==> config.mk <==
export PLATFORM = asap7
export DESIGN_NAME = fifo_wr_ctrl
export DESIGN_NICKNAME = d
export VERILOG_FILES = /design/src/rtl/fifo_pkg.sv /design/src/rtl/sync_2ff.sv /design/src/rtl/fifo_wr_ctrl.sv
export SDC_FILE = /design/constraint.sdc
export NUM_CORES = 1
export LEC_CHECK = 0
export BUFFER_PORTS_ARGS = -buffer_cell BUFx2_ASAP7_75t_R
export CORE_ASPECT_RATIO = 2
export CORE_UTILIZATION = 40
export CORNER = TC
export CTS_CLUSTER_SIZE = 8
export DETAILED_ROUTE_END_ITERATION = 16
export PLACE_DENSITY = 0.68
export SLEW_MARGIN = 20
export SYNTH_ARGS = -nofsm -noshare
export SYNTH_HDL_FRONTEND = slang
export SYNTH_HIERARCHICAL = 1
export SYNTH_MINIMUM_KEEP_SIZE = 0
export SYNTH_SLANG_ARGS = --single-unit
==> constraint.sdc <==
# times in ps, capacitances in fF
create_clock -name clk -period 750 [get_ports clk]
set_input_delay 37.5 -clock clk [delete_from_list [all_inputs] [get_ports clk]]
set_output_delay 37.5 -clock clk [all_outputs]
set_load 3 [all_outputs]
==> src/rtl/fifo_pkg.sv <==
// Shared definitions for the async FIFO write/read controllers:
// depth derivation and Gray/binary pointer conversions.
package fifo_pkg;

  // Pointer helpers operate on a zero-extended word of this width.
  localparam int PTR_MAX_W = 32;

  function automatic int depth_of(input int addr_size);
    return 1 << addr_size;
  endfunction

  function automatic logic [PTR_MAX_W-1:0] bin2gray(input logic [PTR_MAX_W-1:0] b);
    return (b >> 1) ^ b;
  endfunction

  // Zero-extended input keeps the upper prefix at 0, so any width up to PTR_MAX_W works.
  function automatic logic [PTR_MAX_W-1:0] gray2bin(input logic [PTR_MAX_W-1:0] g);
    logic [PTR_MAX_W-1:0] b;
    b = '0;
    b[PTR_MAX_W-1] = g[PTR_MAX_W-1];
    for (int i = PTR_MAX_W - 2; i >= 0; i--) begin
      b[i] = g[i] ^ b[i+1];
    end
    return b;
  endfunction

endpackage

==> src/rtl/sync_2ff.sv <==
// Two-stage flop synchronizer for a Gray-coded pointer crossing clock domains.
module sync_2ff #(
  parameter int WIDTH = 1
) (
  input  logic             clk,
  input  logic             rst,
  input  logic [WIDTH-1:0] d,
  output logic [WIDTH-1:0] q
);

  logic [WIDTH-1:0] q1_reg;
  logic [WIDTH-1:0] q2_reg;

  always_ff @(posedge clk or posedge rst) begin
    if (rst) begin
      q1_reg <= '0;
      q2_reg <= '0;
    end else begin
      q1_reg <= d;
      q2_reg <= q1_reg;
    end
  end

  assign q = q2_reg;

endmodule

==> src/rtl/fifo_wr_ctrl.sv <==
// Write-side controller of the async FIFO: write pointer, memory write strobe,
// and conservative full / almost-full / level / overflow flags.
module fifo_wr_ctrl
  import fifo_pkg::*;
#(
  parameter int DATA_SIZE = 8,
  parameter int ADDR_SIZE = 4,
  parameter int AF_LEVEL  = 14
) (
  input  logic                 clk,
  input  logic                 rst,
  input  logic                 wr_en,
  input  logic [ADDR_SIZE:0]   rd_ptr_gray,
  input  logic                 overflow_clr,
  output logic                 mem_en,
  output logic [ADDR_SIZE-1:0] wr_addr,
  output logic [ADDR_SIZE:0]   wr_ptr_gray,
  output logic                 wr_full,
  output logic                 wr_almost_full,
  output logic [ADDR_SIZE:0]   wr_level,
  output logic                 overflow
);

  localparam int PW    = ADDR_SIZE + 1;
  localparam int DEPTH = depth_of(ADDR_SIZE);

  // Parameter sanity: elaborates to nothing, present only to bound the legal space.
  if (DATA_SIZE < 1 || AF_LEVEL < 1 || AF_LEVEL > DEPTH || ADDR_SIZE < 2) begin : g_illegal_params
  end

  logic [PW-1:0] wptr_bin_reg, wptr_bin_next;
  logic [PW-1:0] wgray_reg, wgray_next;
  logic [PW-1:0] rq2;
  logic [PW-1:0] rbin;
  logic [PW-1:0] level_reg, level_next;
  logic          full_reg, full_next;
  logic          af_reg, af_next;
  logic          overflow_reg, overflow_next;

  sync_2ff #(.WIDTH(PW)) u_rptr_sync (
    .clk (clk),
    .rst (rst),
    .d   (rd_ptr_gray),
    .q   (rq2)
  );

  always_comb begin
    // Held low during reset so a write in flight at reset assertion is dropped.
    mem_en        = wr_en & ~full_reg & ~rst;
    wptr_bin_next = wptr_bin_reg + PW'(mem_en);
    wgray_next    = PW'(bin2gray(PTR_MAX_W'(wptr_bin_next)));
    rbin          = PW'(gray2bin(PTR_MAX_W'(rq2)));
    full_next     = (wgray_next == {~rq2[PW-1 -: 2], rq2[PW-3:0]});
    level_next    = wptr_bin_next - rbin;
    af_next       = (level_next >= PW'(AF_LEVEL));
    overflow_next = (wr_en & full_reg) | (overflow_reg & ~overflow_clr);
  end

  always_ff @(posedge clk or posedge rst) begin
    if (rst) begin
      wptr_bin_reg <= '0;
      wgray_reg    <= '0;
      level_reg    <= '0;
      full_reg     <= 1'b0;
      af_reg       <= 1'b0;
      overflow_reg <= 1'b0;
    end else begin
      wptr_bin_reg <= wptr_bin_next;
      wgray_reg    <= wgray_next;
      level_reg    <= level_next;
      full_reg     <= full_next;
      af_reg       <= af_next;
      overflow_reg <= overflow_next;
    end
  end

  assign wr_addr        = wptr_bin_reg[ADDR_SIZE-1:0];
  assign wr_ptr_gray    = wgray_reg;
  assign wr_full        = full_reg;
  assign wr_almost_full = af_reg;
  assign wr_level       = level_reg;
  assign overflow       = overflow_reg;

endmodule

* After elaboration in Yosys (flattened, before gate mapping)
Index checks and enable logic that the tools add are counted.
** Cells by class
- Muxes and demuxes :: 0
- Shift operators :: 0
- $add $sub $neg :: 2
- Reduce and logical (&&, ||, !) cells :: 0
- Divide/modulo/power cells :: 0
- Magnitude comparators :: 1
- Equal/unequal tests :: 1
- Bitwise operators :: 14
- Multiply operators :: 0
** Operator list (number)
- 5-bit by 1-bit adder with 5-bit output :: 1
- 5-bit equality test :: 1
- 5-bit by 4-bit greater-or-equal comparator with 1-bit output (second input constant) :: 1
- 5-bit subtractor :: 1
- 4-bit by 5-bit bitwise XOR with 5-bit output :: 1
- 1-bit AND :: 4
- 1-bit bitwise XOR :: 4
- 1-bit NOT :: 3
- 2-bit NOT :: 1
- 1-bit OR :: 1
** Word-level totals
- Memory bits (read-only) :: 0
- Flip-flop bits (word level) :: 28
- Word-level logic and storage cells :: 26
- Memories kept :: 0
- Bits of input ports :: 9
- Bits in latches :: 0
- Bits in writable memories :: 0

* Depth between registers and ports, before layout
Gate-level depths: netlist of run 1.
- Depth after elaboration :: 6
- Gate-level depth with buffers :: 11
- Mapped depth without buffers :: 11

* By module
Netlist of run 1, hierarchy kept.
** Modules (own cells, without submodules)
- fifo_wr_ctrl :: cells each 103, instances 1, area each 15.338 um^2
- sync_2ff :: cells each 22, instances 1, area each 4.636 um^2

* Worst setup path before layout of run 1
No wires, ideal clock.
- Path kind :: reg-to-reg
- From :: register u_rptr_sync.q2_reg[4] (netlist: u_rptr_sync/q[4])
- To :: register af_reg (netlist: wr_almost_full)
- Clock period less this slack :: 394.9 ps
- Slack :: 355.1 ps
- Cell stages (with the launch flop) :: 12
- Arrival :: 373.4 ps
- Path buffers :: 0
- Path through :: DFFASRHQNx1 > INVx3 > XNOR2x2 > XNOR2x2 > XOR2x2 > XNOR2x2 > AND2x2 > FAx1 > OR2x2 > AO22x1 > OR3x1 > AO32x1
** On the way
- Longest elaborated chain between the ends :: 6
** Ends and longest elaborated chain
- from (decl) :: line sync_2ff.sv:12 : logic [WIDTH-1:0] q2_reg;
- from (signal assigned) :: line sync_2ff.sv:20 : q2_reg <= q1_reg;
- 1-bit bitwise XOR (4 in a row) :: line fifo_pkg.sv:22 : b[i] = g[i] ^ b[i+1];
- 5-bit subtractor (*) :: line fifo_wr_ctrl.sv:54 : level_next = wptr_bin_next - rbin;
- 5-bit by 4-bit greater-or-equal comparator with 1-bit output (*) :: line fifo_wr_ctrl.sv:55 : af_next = (level_next >= PW'(AF_LEVEL));
- net af_next :: line fifo_wr_ctrl.sv:37 : logic af_reg, af_next;
- to (signal assigned) :: line fifo_wr_ctrl.sv:72 : af_reg <= af_next;
- to (decl) :: line fifo_wr_ctrl.sv:37
Mark *: on every way through the listed nets, which the timed path passes. The rest lies on a longest branch.

* Final worst setup path of run 1
- From :: register u_rptr_sync.q2_reg[3] (netlist: u_rptr_sync/q[3])
- To :: register af_reg (netlist: wr_almost_full)
** On the way
- Longest elaborated chain between the ends :: 6
** Ends and longest elaborated chain (line)
- 1-bit bitwise XOR (*) :: fifo_pkg.sv:22
- 1-bit bitwise XOR (3 in a row) :: fifo_pkg.sv:22
- 5-bit subtractor (*) :: fifo_wr_ctrl.sv:54
- 5-bit by 4-bit greater-or-equal comparator with 1-bit output (*) :: fifo_wr_ctrl.sv:55
- net af_next :: fifo_wr_ctrl.sv:37
Marks and branches as above.

==> metrics, run 1 <==
run status=completed; Hold-fix buffers, CTS=12; Hold Fails Final Rpt=0; period utilization=55.1%; Detailed Route WL=319 microns; hold path cells=3; compound-gate portion of the synthesized area=9.42%; CP most frequent cell=XNOR2x2; area grow syn2layout=31.6%; WP data arrival=454 ps; wl on M2=77 microns; WL/cell=1.21 microns; TritonCTS clock tree=built; post-synthesis sequential area ratio=51.2%; clock latency at the later pin of the worst-skew pair=52 ps; simple logic cell fraction of the synthesized area=9.93%; Leak=15.3 nW; f_max=2.42 GHz; kind of critical path=flop to flop; largest net degree at the start of global routing=20; slowest CP cell=DFFASRHQNx1; vias in the first global route=1,272; Synth cell types=28; CP startpoint kind=flop; Final setup viols=0; Core Region=48.3 sq um; NetSw=0.0000791 W; CP bufs+invs=1; min-delay worst type=primary input to flop; post-cts sizing count=0; Max stage delay on crit path=73 ps; CTS root buffer=BUFx2; Slew Limit Fails=0; largest family of logic cells by synthesized area=XOR/XNOR gates; Reg power frac=32.5%; Site Rows=36; Internal=0.000129 W; CP cell instances=INVx3, XNOR2x2, XNOR2x2, XOR2x2, XNOR2x2, AND2x2, FAx1, OR2x2, AO22x1, OR3x1, AO32x1; vias per cell=4.48; Avg Synthesized Cell Area=0.160 sq um; Synth top area share=51.2%; n_diodes=0; post-CTS setup buffer count=0; worst slew pin tran=160 ps; Critical Path Fanout Max=5; M4 Wirelength=17 microns; Total GRT Usage=4.94%; VDD IR max=2.76 mV; Yosys top cell by area=DFFASRHQNx1; Routed Antenna Nets=0; sw frac=38.0%; first-pass detailed-route iteration total=3; Vias=1,178; num ports=27; H-tree levels=1; synthesis-stage register bit count=27; top post-synthesis cells by area=DFFASRHQNx1 51%, XNOR2x2 13%, INVx1 5.0%; clock share of power=10.7%; worst reg2reg path depth=11; XOR/XNOR Fraction of Synth Area=17.9%; CTS Sinks=27; Mapped Area=20.0 sq um; Max clock buf depth=2; Die X=7.00 microns; combinational power share=56.8%; RSZ-0062 raised after global routing=false; share of layout cells above drive strength 1=46.6%; post-synthesis adder-cell area fraction=1.02%; Vert. Die Dim=12.0 microns; number of buffer cells added on primary ports=26; clk slew on worst S/H paths=46 ps; Max transition margin=50.1%; filler instances=280; first-pass GRT wire length=540 microns; CTS buffer count=3; PD cells=7930 mW/mm^2; M3 routed WL=210 microns; total power=0.000208 W; Worst setup EP type=flop; initial core utilization=41.4%; Max-Cap Viols=0; First DRT Iteration DRCs=26; Clock Skews=5.98 ps; area of the die=83.9 sq um; Worst path depth=11; Final HPWL DP=271 microns; DRC Markers=0; Final GP Congestion=0.531; synthesized instance count=125; Crit path required time=791 ps; setup_tns=0 ps; Yosys warnings=33; Final nets=202; minimum clock period=413 ps; Congestion Overflow GR=0; cell family with most CP delay=XOR/XNOR gates
power by group through the flow:
stage | Clock, W | Sequential, W | Combinational [W]
2_1_floorplan | 0 | 0.0000683 | 0.0000954
3_3_place_gp | 0 | 0.0000690 | 0.000116
3_5_place_dp | 0 | 0.0000694 | 0.000118
4_1_cts | 0.0000226 | 0.0000679 | 0.000119
5_1_grt | 0.0000236 | 0.0000687 | 0.000124
6_report | 0.0000222 | 0.0000678 | 0.000118
worst register-to-register path: cells and delay by family (launching register included):
| family | cells | stage delay (ps) |
|---|---|---|
| XOR/XNOR | 4 | 159 |
| AND/OR/NAND/NOR | 3 | 75 |
| flip-flops | 1 | 73 |
| AO/OA/AOI/OAI | 2 | 51 |
| adder cells (fa/ha/maj) | 1 | 31 |
| buffers and inverters | 1 | 14 |
placed cells by master, fill, tap and decap left out, drive strengths merged:
cell,count
OA21,2
AO221,1
OR4,1
AO31,2
NOR2,1
INV,36
AO21,2
OAI21,2
AND3,2
TIEHI,27
OAI22,2
DFFASRHQN,27
BUF,42
XOR2,3
OR3,4
NAND2,2
OR5,1
OR2,2
AND4,1
FA,1
AO22,1
OA211,1
XNOR2,19
AND2,8
AO32,1
stage by stage:
step           instances  hold WS, ps  utilization [%]  setup slack, ps  instance area, sq um
2_1_floorplan        150         23.3                -              355                  21.1
5_1_grt              263        0.369             54.4              327                  26.3
3_3_place_gp         247         43.0             51.8              350                  25.0
4_1_cts              263        0.633             54.4              336                  26.3
3_5_place_dp         247         43.0             51.8              340                  25.0
6_report             263         1.79             54.4              337                  26.3
worst paths after layout:
| check | slack (ps) | from | to |
|---|---|---|---|
| max in group asynchronous | 673 | rst | wr_level[0] |
| worst max-delay path | 337 | u_rptr_sync/q[3] | wr_almost_full |
| worst max register to register | 337 | u_rptr_sync/q[3] | wr_almost_full |
| worst min-delay path | 2 | wr_en | overflow |
| worst min register to register | 49 | u_rptr_sync/q1_reg[0] | u_rptr_sync/q[0] |
| min in group asynchronous | 4 | rst | u_rptr_sync/q[2] |
kinds of logic (layout without fill, tap and decap cells):
kind of cell             after synthesis  in the layout
AO/OA/AOI/OAI                         14             14
XOR/XNOR                              22             22
adder cells (fa/ha/maj)                1              1
buffers and inverters                 37             78
flip-flops                            27             27
other                                  2             27
AND/OR/NAND/NOR                       22             22
Yosys cell counts (all sizes together):
master     count
OAI22          2
OR2            2
TIEHI          2
OA21           2
INV           36
AO21           2
AND2           8
NAND2          2
FA             1
OA211          1
BUF            1
OR3            4
AO31           2
XOR2           3
OAI21          2
AO221          1
AO22           1
AND3           2
DFFASRHQN     27
AO32           1
OR5            1
NOR2           1
AND4           1
OR4            1
XNOR2         19
layer usage:
layer	part of all wire [%]	global-route usage, %	vias to the layer above
M7	0	0	-
M6	0	0	0
M5	4.1	1.90	0
M4	5.3	1.52	19
M3	66	13.7	40
M2	24	5.94	649
M1	-	-	470
area by class of cell:
class	instances	area [sq um]	share of cell area [%]
clock buffers	4	0.423	1.61
inverters	36	1.94	7.38
multi-input cells	59	7.64	29.1
flip-flops and latches	27	10.2	38.9
well taps	72	2.10	7.99
tie cells	27	1.18	4.49
repair buffers	38	2.77	10.5
Note: power is estimated with default switching activity, not from simulation.
==> run 2: changes to the inputs <==
==> constraint.sdc (replaced) <==
# times in ps, capacitances in fF
create_clock -name clk -period 400 [get_ports clk]
set_input_delay 20 -clock clk [delete_from_list [all_inputs] [get_ports clk]]
set_output_delay 20 -clock clk [all_outputs]
set_load 3 [all_outputs]
==> run 2 against run 1 <==
Worst setup slack worse by 330 ps. Critical path depth is the same. Sequential cell count stayed put. Largest power group unchanged.
==> metrics, run 2 (same netlist as run 1, synthesis figures left out) <==
run status=completed; first-pass detailed-route iteration total=3 (unchanged); number of buffer cells added on primary ports=26 (unchanged); Clock Skews=5.56 ps (-0.421 ps); VDD IR max=5.00 mV (+81%); Inst Count DP=250 (+1.2%); Leak=16.8 nW (+9.3%); initial core utilization=41.4% (unchanged); vias in the first global route=1,388 (+9.1%); Worst setup EP type=flop; WP data arrival=425 ps (-29 ps); final std cells w/o fill=279 (+6.1%); TritonCTS clock tree=built; H-tree levels=1 (unchanged); Crit path required time=434 ps (-356 ps); Slew Limit Fails=0 (unchanged); Routed Antenna Nets=0 (unchanged); largest net degree at the start of global routing=19 (-5.0%); CTS root buffer=BUFx2; num ports=27 (unchanged); WL/cell=1.20 microns (-1.0%); worst hold slack=2.42 ps (+0.633 ps); period utilization=97.7% (+43 points); Hold Fails Final Rpt=0 (unchanged); first-pass GRT wire length=575 microns (+6.5%); Final setup viols=0 (unchanged); Vias=1,290 (+9.5%); DRC Markers=0 (unchanged); PD cells=14,400 mW/mm^2 (+82%); CP startpoint kind=flop; Final GP Congestion=0.527 (-0.70%); vias per cell=4.62 (+3.2%); Final HPWL DP=274 microns (+1.3%); area grow syn2layout=38.0%; CTS Sinks=27 (unchanged); Congestion Overflow GR=0 (unchanged); clock latency at the later pin of the worst-skew pair=51 ps (about the same); filler instances=264 (-5.7%); CTS buffer count=3 (unchanged); kind of critical path=flop to flop; n_diodes=0 (unchanged); Critical Path Fanout Max=3 (-2); Core Region=48.3 sq um (unchanged); Site Rows=36 (unchanged); Final nets=218 (+7.9%); Max transition margin=81.3% (+31 points); Vert. Die Dim=12.0 microns (unchanged); First DRT Iteration DRCs=8 (-69%); Detailed Route WL=335 microns (+5.0%); min-delay worst type=primary input to async pin; Max-Cap Viols=0 (unchanged); commonest non-fill, non-tap cell in the layout=BUFx2; Total GRT Usage=5.22% (+0.28 points); most frequent cells in the layout=50 x BUFx2, 27 x DFFASRHQNx1, 27 x TIEHIx1; share of layout cells above drive strength 1=51.2% (+4.6 points); Die X=7.00 microns (unchanged); clk slew on worst S/H paths=46 ps (about the same); worst slew pin tran=59.9 ps (-99.7 ps); minimum clock period=391 ps (-22.7 ps); Max clock buf depth=2 (unchanged); setup_tns=0 ps (unchanged); area of the die=83.9 sq um (unchanged); f_max=2.56 GHz (+5.8%)
-- run 2: layer usage --
layer  vias up  global-route usage [%]  wire length (microns)
M1         501                       -                      -
M5           0                    1.61                     11
M4          14                    1.67                     23
M7           -                       0                      0
M3          62                    14.0                    213
M6           0                       0                      0
M2         713                    7.17                     86
-- run 2: timing repair --
item | CTS | global route
endpoints found under the hold margin | 16 | 0
setup buffers | 3 | 1
cloned | 0 | 0
endpoints found under the setup margin | 1 | 2
pin swaps | 4 | 6
hold buffers | 21 | 0
gates resized for setup | 1 | 0
-- run 2: stage by stage --
step           utilization [%]  area [sq um]  power, W  worst slack (ps)
2_1_floorplan                -          21.1  0.000307              5.07
3_3_place_gp              52.3          25.3  0.000348              13.7
3_5_place_dp              52.3          25.3  0.000353              5.25
4_1_cts                   56.9          27.5  0.000399              2.49
5_1_grt                   57.1          27.6  0.000412            -0.298
6_report                  57.1          27.6  0.000397              9.22
-- run 2: worst paths after layout --
check                                              to  slack [ps]  depth (start not counted)             startpoint
worst max-delay path                   wr_almost_full           9                         11       u_rptr_sync/q[4]
worst min-delay path                 u_rptr_sync/q[0]           2                          4                    rst
worst max register to register         wr_almost_full           9                         11       u_rptr_sync/q[4]
worst min register to register       u_rptr_sync/q[1]          50                          1  u_rptr_sync/q1_reg[1]
max in group asynchronous             wptr_bin_reg[2]         358                          4                    rst
min in group clk                u_rptr_sync/q1_reg[1]          11                          4         rd_ptr_gray[1]
-- run 2: layout make-up --
class / count / area [sq um] / area share [%]
sequential: 27 / 10.2 / 37.1
inverter: 36 / 1.94 / 7.03
tie: 27 / 1.18 / 4.28
clock buffer: 4 / 0.423 / 1.53
timing repair buffer: 54 / 4.04 / 14.6
multi-input combinational: 59 / 7.65 / 27.8
tap: 72 / 2.10 / 7.62
-- run 2: critical path: stages (launching register included) --
cell	delay [ps]
DFFASRHQNx1	73
INVx3	13
XNOR2x2	37
XNOR2x2	29
XOR2x2	36
XNOR2x2	37
AND2x2	22
FAx1	31
AND2x2	29
OA21x2	24
OR3x1	18
AO32x1	24
-- run 2: power breakdown --
group           total, W  internal (W)  leakage, nW  switching, W
combinational   0.000228      0.000117         11.4      0.000111
sequential      0.000127      0.000112         4.81     0.0000158
clock          0.0000419     0.0000183        0.512     0.0000236
